## src/rtl/bitwise_selfcheck_if.sv

```systemverilog
// Connection bundle between the self-check engine and the bitwise OR/NOT block under test.
// The master side is the engine; the slave side is the block plus whatever pulses start.
interface bitwise_selfcheck_if #(
  parameter int unsigned W     = 3,
  parameter int unsigned ERR_W = 8
);
  logic             start;
  logic [W-1:0]     a_out;
  logic [W-1:0]     b_out;
  logic [W-1:0]     or_bitwise_in;
  logic             or_logical_in;
  logic [2*W-1:0]   not_in;
  logic             busy;
  logic             done;
  logic             pass;
  logic [ERR_W-1:0] err_count;
  logic             first_fail_vld;
  logic [2*W-1:0]   first_fail_vec;

  modport master (
    input  start, or_bitwise_in, or_logical_in, not_in,
    output a_out, b_out, busy, done, pass, err_count, first_fail_vld, first_fail_vec
  );

  modport slave (
    output start, or_bitwise_in, or_logical_in, not_in,
    input  a_out, b_out, busy, done, pass, err_count, first_fail_vld, first_fail_vec
  );
endinterface

```

## src/rtl/bitwise_selfcheck.sv

```systemverilog
// Exhaustive stimulus/response engine for the bitwise OR/NOT block: sweeps every {a,b},
// compares the three responses against locally computed values and records the results.
module bitwise_selfcheck #(
  parameter int unsigned W      = 3,
  parameter int unsigned SETTLE = 1,
  parameter int unsigned ERR_W  = 8
) (
  input logic                 clk,
  input logic                 rst,
  bitwise_selfcheck_if.master bus
);
  localparam int unsigned VW = 2 * W;
  localparam int unsigned CW = (SETTLE > 1) ? $clog2(SETTLE) : 1;
  localparam logic [CW-1:0]    SettleLast = CW'((SETTLE > 0) ? SETTLE - 1 : 0);
  localparam logic [VW-1:0]    VecLast    = '1;
  localparam logic [ERR_W-1:0] ErrMax     = '1;

  typedef enum logic [2:0] {StIdle, StDrive, StWait, StCheck, StDone} state_e;

  state_e           r_state, w_state_d;
  logic [VW-1:0]    r_vec, w_vec_d;
  logic [CW-1:0]    r_cnt, w_cnt_d;
  logic [ERR_W-1:0] r_err, w_err_d;
  logic             r_ff_vld, w_ff_vld_d;
  logic [VW-1:0]    r_ff_vec, w_ff_vec_d;

  logic [W-1:0]     w_exp_or;
  logic             w_exp_lor;
  logic [VW-1:0]    w_exp_not;
  logic             w_mismatch;

  assign w_exp_or   = r_vec[VW-1:W] | r_vec[W-1:0];
  assign w_exp_lor  = |r_vec;
  assign w_exp_not  = ~r_vec;
  assign w_mismatch = (bus.or_bitwise_in != w_exp_or) || (bus.or_logical_in != w_exp_lor) ||
                      (bus.not_in != w_exp_not);

  always_ff @(posedge clk or posedge rst) begin
    if (rst) begin
      r_state  <= StIdle;
      r_vec    <= '0;
      r_cnt    <= '0;
      r_err    <= '0;
      r_ff_vld <= 1'b0;
      r_ff_vec <= '0;
    end else begin
      r_state  <= w_state_d;
      r_vec    <= w_vec_d;
      r_cnt    <= w_cnt_d;
      r_err    <= w_err_d;
      r_ff_vld <= w_ff_vld_d;
      r_ff_vec <= w_ff_vec_d;
    end
  end

  always_comb begin
    w_state_d  = r_state;
    w_vec_d    = r_vec;
    w_cnt_d    = r_cnt;
    w_err_d    = r_err;
    w_ff_vld_d = r_ff_vld;
    w_ff_vec_d = r_ff_vec;
    unique case (r_state)
      StIdle, StDone: begin
        if (bus.start) begin
          w_state_d  = StDrive;
          w_vec_d    = '0;
          w_err_d    = '0;
          w_ff_vld_d = 1'b0;
          w_ff_vec_d = '0;
        end
      end
      StDrive: begin
        w_cnt_d   = '0;
        w_state_d = (SETTLE == 0) ? StCheck : StWait;
      end
      StWait: begin
        if (r_cnt == SettleLast) w_state_d = StCheck;
        else                     w_cnt_d   = r_cnt + 1'b1;
      end
      StCheck: begin
        // One count per failing vector; only the earliest failure is latched.
        if (w_mismatch) begin
          if (r_err != ErrMax) w_err_d = r_err + 1'b1;
          if (!r_ff_vld) begin
            w_ff_vld_d = 1'b1;
            w_ff_vec_d = r_vec;
          end
        end
        if (r_vec == VecLast) begin
          w_state_d = StDone;
        end else begin
          w_vec_d   = r_vec + 1'b1;
          w_state_d = StDrive;
        end
      end
      default: w_state_d = StIdle;
    endcase
  end

  // r_vec only moves on entry to DRIVE, so the operands come straight from it.
  assign bus.a_out          = r_vec[VW-1:W];
  assign bus.b_out          = r_vec[W-1:0];
  assign bus.busy           = (r_state == StDrive) || (r_state == StWait) ||
                              (r_state == StCheck);
  assign bus.done           = (r_state == StDone);
  assign bus.pass           = (r_state == StDone) && (r_err == '0);
  assign bus.err_count      = r_err;
  assign bus.first_fail_vld = r_ff_vld;
  assign bus.first_fail_vec = r_ff_vec;
endmodule

```

## src/flat_wrapper.sv

```systemverilog
// flat-port wrapper written by rule: the top's interface ports become plain ports
module bitwise_selfcheck_flat 
#(
  parameter int unsigned W      = 3,
  parameter int unsigned SETTLE = 1,
  parameter int unsigned ERR_W  = 8
)
  (clk, rst, bus_start, bus_or_bitwise_in, bus_or_logical_in, bus_not_in, bus_a_out, bus_b_out, bus_busy, bus_done, bus_pass, bus_err_count, bus_first_fail_vld, bus_first_fail_vec);
  bitwise_selfcheck_if #(.W(W), .ERR_W(ERR_W)) bus_i ();
  input logic clk;
  input logic rst;
  input wire logic [$bits(bus_i.start)-1:0] bus_start;
  input wire logic [$bits(bus_i.or_bitwise_in)-1:0] bus_or_bitwise_in;
  input wire logic [$bits(bus_i.or_logical_in)-1:0] bus_or_logical_in;
  input wire logic [$bits(bus_i.not_in)-1:0] bus_not_in;
  output wire logic [$bits(bus_i.a_out)-1:0] bus_a_out;
  output wire logic [$bits(bus_i.b_out)-1:0] bus_b_out;
  output wire logic [$bits(bus_i.busy)-1:0] bus_busy;
  output wire logic [$bits(bus_i.done)-1:0] bus_done;
  output wire logic [$bits(bus_i.pass)-1:0] bus_pass;
  output wire logic [$bits(bus_i.err_count)-1:0] bus_err_count;
  output wire logic [$bits(bus_i.first_fail_vld)-1:0] bus_first_fail_vld;
  output wire logic [$bits(bus_i.first_fail_vec)-1:0] bus_first_fail_vec;
  assign bus_i.start = bus_start;
  assign bus_i.or_bitwise_in = bus_or_bitwise_in;
  assign bus_i.or_logical_in = bus_or_logical_in;
  assign bus_i.not_in = bus_not_in;
  assign bus_a_out = bus_i.a_out;
  assign bus_b_out = bus_i.b_out;
  assign bus_busy = bus_i.busy;
  assign bus_done = bus_i.done;
  assign bus_pass = bus_i.pass;
  assign bus_err_count = bus_i.err_count;
  assign bus_first_fail_vld = bus_i.first_fail_vld;
  assign bus_first_fail_vec = bus_i.first_fail_vec;
  bitwise_selfcheck #(.W(W), .SETTLE(SETTLE), .ERR_W(ERR_W)) u_core (.clk(clk), .rst(rst), .bus(bus_i));
endmodule
```

## config.mk

```make
export PLATFORM = ihp-sg13g2
export DESIGN_NAME = bitwise_selfcheck_flat
export DESIGN_NICKNAME = d
export VERILOG_FILES = /design/src/rtl/bitwise_selfcheck_if.sv /design/src/rtl/bitwise_selfcheck.sv /design/src/flat_wrapper.sv
export SDC_FILE = /design/constraint.sdc
export NUM_CORES = 1
export LEC_CHECK = 0
export BUFFER_PORTS_ARGS = -buffer_cell sg13g2_buf_2
export CAP_MARGIN = 20
export CORE_UTILIZATION = 45
export CTS_BUF_LIST = sg13g2_buf_4 sg13g2_buf_8
export CTS_CLUSTER_SIZE = 7
export DETAILED_ROUTE_END_ITERATION = 10
export PLACE_DENSITY_LB_ADDON = 0.3
export SYNTH_ARGS = -nofsm -noshare
export SYNTH_HDL_FRONTEND = slang
export SYNTH_SLANG_ARGS = --single-unit
```

## constraint.sdc

```tcl
create_clock -name clk -period 1.24 [get_ports clk]
set_input_delay 0.062 -clock clk [delete_from_list [all_inputs] [get_ports clk]]
set_output_delay 0.062 -clock clk [all_outputs]
set_load 0.03 [all_outputs]
```

# Yosys cells after proc, flatten, opt, wreduce, memory -nomap -nowiden
# Index checks and enable logic that the tools add are counted.
dict set report totals {
  regBits 25
  latchBits 0
  mem_bits_rw 0
  mem_bits_ro 0
  input_bits 13
  output_inout_bits 24
  wordCells 61
  n_memories 0
}
dict set report op_classes {
  addsub 3
  mul 0
  div_mod_pow 0
  order_cmp 0
  eq_ne 15
  shifts 0
  n_mux 19
  n_bitwise 2
  n_reduce_logical 16
}
# operator n
set op_table {}
lappend op_table {{6-bit 2-to-1 mux} 4}
lappend op_table {{8-bit 2-to-1 mux} 3}
lappend op_table {{6-bit case mux with 2 select lines} 2}
lappend op_table {{8-bit case mux with 2 select lines} 1}
lappend op_table {{3-bit case mux with 4 select lines} 1}
lappend op_table {{3-bit 2-to-1 mux} 3}
lappend op_table {{8-bit by 1-bit adder with 8-bit output (second input constant)} 1}
lappend op_table {{8-bit logical NOT} 1}
lappend op_table {{2-bit != test (second input constant)} 4}
lappend op_table {{8-bit != test (second input constant)} 1}
lappend op_table {{4-bit AND reduction} 2}
lappend op_table {{6-bit by 1-bit adder with 6-bit output (second input constant)} 1}
lappend op_table {{3-bit by 2-bit == test with 1-bit output (second input constant)} 2}
lappend op_table {{6-bit == test (second input constant)} 1}
lappend op_table {{6-bit != test} 1}
lappend op_table {{6-bit NOT} 1}
lappend op_table {{3-bit AND reduction} 2}
lappend op_table {{6-bit OR reduction} 1}
lappend op_table {{1-bit logical OR} 4}
lappend op_table {{2-bit by 1-bit != test with 1-bit output (second input constant)} 2}
lappend op_table {{1-bit case mux with 2 select lines} 2}
lappend op_table {{2-bit nonzero test} 2}
lappend op_table {{3-bit by 1-bit == test with 1-bit output (second input constant)} 1}
lappend op_table {{3-bit == test (second input constant)} 1}
lappend op_table {{9 further kinds} 11}

# Longest topological paths before layout
# Gate-level depths: netlist (run 1).
dict set report depth {
  ltp_word 6
  mapped_depth 8
  ltp_nobuf 6
}

# Least setup slack after synthesis (run 1)
# No wires, ideal clock.
dict set report synth_timing {
  path_kind {reg2reg}
  from {reg u_core.r_vec[3]}
  to {reg u_core.r_err[6], in the netlist u_core.bus.err_count[6]}
  setup_time_ps 138
  t_arrival_ps 1284
  t_required_ps 1102
  slack_ps -182
  path_stages_with_launch 8
  n_path_buf 2
  period_less_slack_ps 1422
  path_cell_list {dfrbpq_1 -> buf_8 -> or4_1 -> or3_1 -> a221oi_1 -> nand3_1 -> buf_4 -> a221oi_1}
}
dict set report synth_via {
  elab_chain_cells 6
  word_cells_on_any_way 10
  cone_classes {eq/ne: 4; bitwise: 2; reduce/logical: 4}
}
# item line_no
set synth_lines {}
lappend synth_lines {{start, declared} bitwise_selfcheck.sv:21} ;# logic [VW-1:0] r_vec, w_vec_d;
lappend synth_lines {{start signal, assigned} bitwise_selfcheck.sv:48} ;# r_vec <= w_vec_d;
lappend synth_lines {{3-bit OR / 6-bit OR reduction (equally long branches)} {bitwise_selfcheck.sv:32, bitwise_selfcheck.sv:33}}
lappend synth_lines {{3-bit != test / 1-bit != test (equally long branches)} bitwise_selfcheck.sv:35} ;# assign w_mismatch = (bus.or_bitwise_in != w_exp_or) || (bus.or_logical_in != w_exp_lor) ||
lappend synth_lines {{1-bit logical OR} bitwise_selfcheck.sv:35}
lappend synth_lines {{1-bit logical OR *} bitwise_selfcheck.sv:35}
lappend synth_lines {{2-bit by 1-bit != test with 1-bit output (no line) *} -}
lappend synth_lines {{4-bit AND reduction (no line) *} -}
lappend synth_lines {{end signal, assigned} bitwise_selfcheck.sv:50} ;# r_err <= w_err_d;
lappend synth_lines {{end, declared} bitwise_selfcheck.sv:23} ;# logic [ERR_W-1:0] r_err, w_err_d;
# Mark *: on every way between the ends. The rest lies on a longest branch, timed or not.
# A chain may end at the register's enable or synchronous reset.

# Final worst setup path (run 1)
dict set report layout_timing {
  from {reg u_core.r_vec[3]}
  to {reg u_core.r_err[1], in the netlist u_core.bus.err_count[1]}
}
# Same word-level chain as after synthesis.

==> out/results.tsv, run 1 <==
metric	value	unit
outcome	complete, but fails checks	
failing checks	setup timing	
crit path to	u_core.bus.err_count[1]	
FF-to-FF path depth	7	
Synth Warn #	1	
Critical Path End Type	register	
wl on Metal2	3066	um
CP Launch Type	register	
Logic pwr share	41.0	%
Diodes inserted	0	
synthesis-stage register bit count	24	
PnR worst setup slack	-0.04140	ns
Cell variety after synth	29	
later-pin clock latency in the skew report	0.20	ns
Die Area	12190	um2
vias per std cell	5.721	
routed wl Metal3	2227	um
area share of the largest cell type after synthesis	45.96	%
max-fanout violation count	0	
Worst Setup SP	u_core.r_vec[3]	
Max-Cap Viols	0	
Synth area leaders	dfrbpq_1, o21ai_1, nand3_1	
synthesized area	2558	um2
Net Count, Synth	183	
first-pass GRT wire length	8618	um
final setup fails	8	
# IOs	37	
Leak Pwr	149.8	nW
P_sw	0.001012	W
switch share	33.44	%
number of routed nets with antenna violations	0	
clock power share	11.0	%
Residual DRC	0	
WL final	5460	um
Seq/Total Area, Yosys	45.96	%
hold buffers post-CTS	0	
PwrDens	932.1	nW/um2
DIE WIDTH	110.4	um
routed len/inst	22.11	um
routed wl Metal4	166	um
CTS buffer count	5	
clock skew	0.006862	ns
dpl hpwl	4351	um
Crit Path Class	reg2reg	
Slew Limit Fails	0	
fin crit share	103.3	%
unrepaired setup endpoints after global routing	true	
Layout fillers	298	
internal power	0.002015	W
Root Buffer Master	buf_4	
TNS Setup	-0.1433	ns
Mapped Avg Cell Area	15.05	um2
clk sinks	24	
Layout area overhead	26.95	%
commonest non-fill, non-tap cell in the layout	buf_2	
cells after synthesis	170	
largest net degree at the start of global routing	9	
Arr. time, crit path	1.37	ns
DRT Pass-1 Iters	5	
R2R setup slack	-0.04	ns
Fmax achieved	0.7804	GHz
Reg power frac	48.1	%
DR iter-0 viols	95	
RR Startpoint	u_core.r_vec[3]	
worst slew pin tran	0.1815	ns
max_slew headroom	92.76	%
Final Non-Filler Cells	247	
Final GP Congestion	0.4723	
Synth area leader	dfrbpq_1	
WP data required	1.33	ns
reg2reg end	u_core.bus.err_count[1]	
# port buffers	36	
Final Hold Vio Count	0	
Vias	1413	
dpl cells	231	
initial antenna violation count	0	
CP Max Fanout	3	
H-tree depth	2	
Overflow after GRT	0	
fin nets	259	
vias in the first global route	1382	
CTS tree	built	
GR Util All Layers	6.321	%
most frequent cells in the layout	buf_2, buf_1, inv_1	
min cycle time layout	1.281	ns
clk slew on worst S/H paths	0.05	ns
share of cells above drive strength 1	26.32	%
Initial Utilization	47.57	%
total core area	5378	um2
Rows	19	
Die H	110.4	um
worst vdd ir	17270	uV
CTS max path bufs	2	
Well Taps	0	
Worst Hold Class	in2reg	
==> state kept, by name, indices dropped and copies added (netlist names) <==
signal	count
u_core.bus.first_fail_vec	6
u_core.bus.err_count	8
u_core.r_vec	6
u_core.bus.first_fail_vld	1
u_core.r_state	3
==> power groups by stage <==
stage	Sequential (W)	Combinational [W]	Clock, W
detailed placement	0.00148	0.00117	0
floorplan	0.00165	0.000670	0
CTS	0.00145	0.00120	0.000339
finish	0.00146	0.00124	0.000332
global placement	0.00147	0.00114	0
global route	0.00147	0.00136	0.000369
==> metrics by stage <==
| stage | area [um2] | utilization (%) | setup slack [ns] | hold WS [ns] | total power, W |
|---|---|---|---|---|---|
| after CTS | 3172 | 58.97 | -0.02696 | 0.01909 | 0.002990 |
| after floorplan | 2566 | - | -0.1144 | 0.1435 | 0.002317 |
| final | 3248 | 60.39 | -0.04140 | 0.02238 | 0.003027 |
| after global routing | 3248 | 60.39 | -0.09488 | 0.02328 | 0.003201 |
| after global placement | 3025 | 56.24 | 0.01757 | 0.2182 | 0.002610 |
| after detailed placement | 3025 | 56.24 | -0.05154 | 0.2214 | 0.002647 |
==> layout make-up <==
cell class | instances | area, um2 | area share, %
Multi-Input combinational cell | 120 | 1179 | 36.31
Clock inverter | 3 | 16.33 | 0.5028
Clock buffer | 5 | 72.58 | 2.235
Sequential cell | 24 | 1183 | 36.42
Inverter | 18 | 97.98 | 3.017
Timing Repair Buffer | 77 | 698.5 | 21.51
==> synthesized netlist by cell type (all sizes together) <==
library cell / count
a21o: 3
a21oi: 8
a221oi: 2
a22oi: 3
and2: 4
and3: 3
and4: 1
buf: 8
dfrbpq: 24
inv: 18
mux2: 1
nand2: 14
nand2b: 1
nand3: 13
nand3b: 2
nand4: 3
nor2: 16
nor2b: 6
nor3: 4
nor4: 3
o21ai: 20
or2: 2
or3: 2
or4: 2
xnor2: 6
xor2: 1
==> per-layer routing <==
metal | global-route usage (%) | up-vias | part of all wire [%]
Metal1 | - | 750 | -
Metal2 | 16.90 | 627 | 56
Metal3 | 9.311 | 36 | 41
Metal4 | 0.07918 | 0 | 3.0
Metal5 | 0 | - | 0
==> worst max-delay path, cell delays in order, from the launching register on <==
cell      delay (ns)
dfrbpq_2        0.19
or4_1           0.22
or3_1           0.14
a221oi_1        0.18
and3_2          0.22
buf_1           0.09
nor4_1          0.04
a21o_1          0.11
==> worst min path at each step <==
stage | startpoint | to | slack [ns] | cells past startpoint
after floorplan | bus_start | u_core.r_state[2] | 0.14 | 1
after CTS | bus_start | u_core.r_state[2] | 0.02 | 2
after global routing | bus_start | u_core.r_state[2] | 0.02 | 2
final | bus_start | u_core.r_state[2] | 0.02 | 2
after detailed placement | bus_start | u_core.r_state[2] | 0.22 | 2
after global placement | bus_start | u_core.r_state[2] | 0.22 | 2
==> what timing repair did <==
action | 4_1_cts | 5_1_grt
endpoints found under the hold margin | 0 | 0
cloned | 0 | 0
endpoints found under the setup margin | 12 | 21
gates resized for setup | 4 | 11
setup buffers | 4 | 4
pin swaps | 1 | 4
==> kinds of logic (layout without fill, tap and decap cells) <==
family	count (synthesis)	after routing	share of synthesized area (%)
buffers and inverters	26	103	8.582
DFF	24	24	45.96
and+or+nand+nor	76	76	26.95
AOI/OAI and AO/OA	36	36	13.83
muxes	1	1	0.7093
xor gates and xnor gates	7	7	3.972
No activity file was read; power rests on OpenSTA's default activity.
==> inputs of run 2 (changes only) <==
Settings changed: PLACE_DENSITY from default to 0.72, PLACE_DENSITY_LB_ADDON 0.3 to default.
Clock period 1.24 ns to 1.1 ns, I/O delays scaled along.
==> run 2 against run 1 <==
  * Critical path depth is 1 higher
  * Register-to-register slack worse by 0.11 ns
  * Maximum frequency is 2.2% higher
  * Largest power group unchanged
  * Count of clock-buffer cells in the layout stayed put
  * The run still ends with setup timing unresolved
  * Critical path type unchanged
==> out/results.tsv, run 2 (synthesized netlist as in run 1, its figures left out) <==
metric	value	unit
# port buffers	36	
Vias	1512	
Final Hold Vio Count	0	
WL final	5963	um
Slew Limit Fails	0	
Layout area overhead	32.69	%
WHS Path Cells	2	
DR iter-0 viols	96	
Max-Cap Viols	0	
DIE WIDTH	110.4	um
PnR worst setup slack	-0.1539	ns
Diodes inserted	0	
routed len/inst	22.93	um
dpl hpwl	4733	um
CP Max Fanout	6	
GR Util All Layers	6.974	%
initial antenna violation count	0	
routed wl Metal4	288	um
min cycle time layout	1.254	ns
fin util	63.12	%
clk sinks	24	
Rows	19	
failing checks	setup timing	
max_slew headroom	90.81	%
H-tree depth	2	
CTS tree	built	
final setup fails	16	
FF-to-FF path depth	8	
clk slew on worst S/H paths	0.05	ns
max reg flops	8	
wl on Metal2	3410	um
Leak Pwr	141.1	nW
Die Area	12190	um2
later-pin clock latency in the skew report	0.19	ns
Fmax achieved	0.7975	GHz
hold_sp	bus_start	
Critical Path End Type	register	
endpoint of the worst hold path	u_core.r_state[2]	
vias per std cell	5.815	
fin crit share	114.0	%
worst vdd ir	16570	uV
largest net degree at the start of global routing	9	
Die H	110.4	um
clock skew	0.004565	ns
Residual DRC	0	
first-pass GRT wire length	9424	um
CTS buffer count	5	
share of cells above drive strength 1	28.08	%
RR Startpoint	u_core.r_vec[4]	
Arr. time, crit path	1.33	ns
WP data required	1.17	ns
PwrDens	1052	nW/um2
Final GP Congestion	0.4852	
fin nets	272	
R2R setup slack	-0.15	ns
total core area	5378	um2
number of routed nets with antenna violations	0	
routed wl Metal3	2264	um
CTS max path bufs	2	
Crit Path Class	reg2reg	
Worst Hold Class	in2reg	
CP Launch Type	register	
Root Buffer Master	buf_4	
unrepaired setup endpoints after global routing	true	
max-fanout violation count	0	
reg2reg end	u_core.bus.err_count[5]	
outcome	complete, but fails checks	
worst slack, placed	-0.1568	ns
Initial Utilization	47.57	%
most frequent cells in the layout	buf_2, buf_1, inv_1	
vias in the first global route	1469	
Well Taps	0	
DRT Pass-1 Iters	4	
hold buffers post-CTS	0	
worst slew pin tran	0.2303	ns
# IOs	37	
Overflow after GRT	0	
commonest non-fill, non-tap cell in the layout	buf_2	
[run 2: layout make-up]
type	count	area [um2]
Fill cell	303	1983
Sequential cell	24	1183
Multi-Input combinational cell	120	1198
Clock buffer	5	72.58
Inverter	18	97.98
Timing Repair Buffer	90	827.4
Clock inverter	3	16.33
[run 2: what timing repair did]
action,in CTS,in global routing
endpoints found under the setup margin,20,24
gates resized for setup,13,14
gates cloned,0,0
setup buffers,5,1
pin swaps,6,3
[run 2: worst max-delay path, cell delays in order (launching register included)]
cell and delay [ns]:
dfrbpq_2 0.20, or4_1 0.21, or3_1 0.14, a221oi_1 0.16
nand3_1 0.11, buf_4 0.11, buf_4 0.08, a22oi_1 0.07
o21ai_1 0.07
[run 2: worst max path at each step]
stage	from	to	slack [ns]
6_report	u_core.r_vec[4]	u_core.bus.err_count[5]	-0.15
3_5_place_dp	u_core.r_vec[4]	u_core.bus.err_count[5]	-0.16
5_1_grt	u_core.r_vec[4]	u_core.bus.err_count[5]	-0.26
2_1_floorplan	u_core.r_vec[3]	u_core.bus.err_count[6]	-0.25
4_1_cts	u_core.r_vec[4]	u_core.bus.err_count[5]	-0.15
3_3_place_gp	u_core.r_vec[4]	u_core.bus.err_count[0]	-0.11
[run 2: power by group]
part | internal (W) | switching, W
combinational | 0.000674 | 0.000884
sequential | 0.00153 | 0.000110
clock | 0.000176 | 0.000192
total | 0.00238 | 0.00119
[run 2: through the flow]
stage	TNS, ns	instances	cell area, um2	power (W)	hold slack (ns)
3_5_place_dp	-1.924	246	3143	0.003061	0.2177
5_1_grt	-3.904	260	3395	0.003769	0.01490
2_1_floorplan	-2.922	170	2566	0.002612	0.1365
6_report	-1.922	260	3395	0.003570	0.01236
3_3_place_gp	-1.349	246	3143	0.003010	0.2132
4_1_cts	-1.830	259	3328	0.003506	0.008903
[run 2: per-layer routing]
layer / track usage [%] / share of wire [%]
Metal2: 19.99 / 57
Metal3: 9.222 / 38
Metal4: 0.1584 / 4.8
Metal5: 0 / 0
==> inputs of run 3 (changes only) <==
Settings changed: RECOVER_POWER from default to 50.
==> run 3 against run 2 <==
  * Global-route usage is the same
  * Register-to-register slack is essentially flat
  * Critical endpoint unchanged
  * Sequential share of layout area is essentially flat
  * Largest cell class unchanged
  * Maximum frequency is the same
  * Largest power group unchanged
  * The run still ends with setup timing unresolved
  * Via count is the same
  * Utilization is essentially flat
==> out/results.tsv, run 3 (synthesized netlist as in run 1, its figures left out) <==
metric	value	unit
outcome	complete, but fails checks	
failing checks	setup timing	
worst slew pin tran	0.2303	ns
# IOs	37	
vias per std cell	5.815	
DIE WIDTH	110.4	um
WP data required	1.17	ns
min cycle time layout	1.254	ns
Diodes inserted	0	
clock skew	0.004564	ns
DRT Pass-1 Iters	4	
# port buffers	36	
fin crit share	114.0	%
dpl hpwl	4733	um
Final Non-Filler Cells	260	
Root Buffer Master	buf_4	
vias in the first global route	1469	
Layout fillers	304	
Layout area overhead	32.62	%
Final Hold Vio Count	0	
largest net degree at the start of global routing	9	
routed len/inst	22.92	um
Leak Pwr	141.0	nW
Final Power	0.003568	W
Residual DRC	0	
Rows	19	
fin nets	272	
later-pin clock latency in the skew report	0.19	ns
most frequent cells in the layout	buf_2, buf_1, inv_1	
PnR worst setup slack	-0.1539	ns
max-fanout violation count	0	
max_slew headroom	90.81	%
Fmax achieved	0.7975	GHz
R2R setup slack	-0.15	ns
CP Launch Type	register	
WL final	5960	um
Die H	110.4	um
CTS buffer count	5	
clk slew on worst S/H paths	0.05	ns
unrepaired setup endpoints after global routing	true	
CTS max path bufs	2	
clk sinks	24	
dpl cells	246	
hold buffers post-CTS	0	
Slew Limit Fails	0	
Max-Cap Viols	0	
Arr. time, crit path	1.33	ns
Initial Utilization	47.57	%
Worst Hold Class	in2reg	
CTS tree	built	
worst slack, placed	-0.1568	ns
Critical Path End Type	register	
DR iter-0 viols	96	
PwrDens	1052	nW/um2
GR Util All Layers	6.974	%
number of routed nets with antenna violations	0	
first-pass GRT wire length	9424	um
final setup fails	16	
share of cells above drive strength 1	27.69	%
Final GP Congestion	0.4852	
worst vdd ir	16570	uV
max reg flops	8	
Crit Path Class	reg2reg	
Vias	1512	
Die Area	12190	um2
Overflow after GRT	0	
total core area	5378	um2
Well Taps	0	
H-tree depth	2	
initial antenna violation count	0	
commonest non-fill, non-tap cell in the layout	buf_2	
CP Max Fanout	6	
Hold WS	0.01236	ns
## run 3: cell types whose count changed in the layout (fill, tap and decap cells not counted)
cell / before / now
buf_1: 36 / 37
buf_2: 45 / 44
## run 3: area by class of cell
class	instances	area (um2)	area share [%]
clock buffer	5	72.58	2.139
clock inverter	3	16.33	0.4813
inverter	18	97.98	2.888
multi-input combinational	120	1198	35.29
sequential	24	1183	34.87
timing repair buffer	90	825.6	24.33
## run 3: critical path, cell delays in order, from the launching register on
cell and delay (ns):
dfrbpq_2 0.20, or4_1 0.21, or3_1 0.14, a221oi_1 0.16, nand3_1 0.11, buf_4 0.11
buf_4 0.08, a22oi_1 0.07, o21ai_1 0.07
## run 3: path summary, 6_finish.rpt
check / from / end / cells after the start
worst min register to register: u_core.bus.first_fail_vec[0] / u_core.bus.first_fail_vec[0] / 2
worst min-delay path: bus_start / u_core.r_state[2] / 2
max in group asynchronous: rst / u_core.r_vec[2] / 3
min in group asynchronous: rst / u_core.bus.first_fail_vld / 2
worst max-delay path: u_core.r_vec[4] / u_core.bus.err_count[5] / 8
worst max register to register: u_core.r_vec[4] / u_core.bus.err_count[5] / 8
## run 3: layer usage
| layer | vias to the layer above | GRT usage (%) | wire (um) |
|---|---|---|---|
| Metal1 | 776 | - | - |
| Metal2 | 686 | 19.99 | 3409 |
| Metal3 | 50 | 9.222 | 2262 |
| Metal4 | 0 | 0.1584 | 288 |
| Metal5 | - | 0 | 0 |
## run 3: metrics by stage
stage | utilization [%] | cell area, um2 | setup TNS (ns)
3_5_place_dp | 58.43 | 3143 | -1.924
2_1_floorplan | - | 2566 | -2.922
4_1_cts | 61.88 | 3328 | -1.830
5_1_grt | 63.09 | 3393 | -3.904
3_3_place_gp | 58.43 | 3143 | -1.349
6_report | 63.09 | 3393 | -1.922
## run 3: what timing repair did
| action | 4_1_cts | 5_1_grt |
|---|---|---|
| endpoints found under the setup margin | 20 | 24 |
| pin swaps | 6 | 3 |
| setup buffers | 5 | 1 |
| gates resized for setup | 13 | 14 |
## run 3: power by group
part | total, W | internal (W) | switching, W
clock | 0.000368 | 0.000176 | 0.000192
combinational | 0.00156 | 0.000671 | 0.000884
sequential | 0.00164 | 0.00153 | 0.000110
total | 0.00357 | 0.00238 | 0.00119
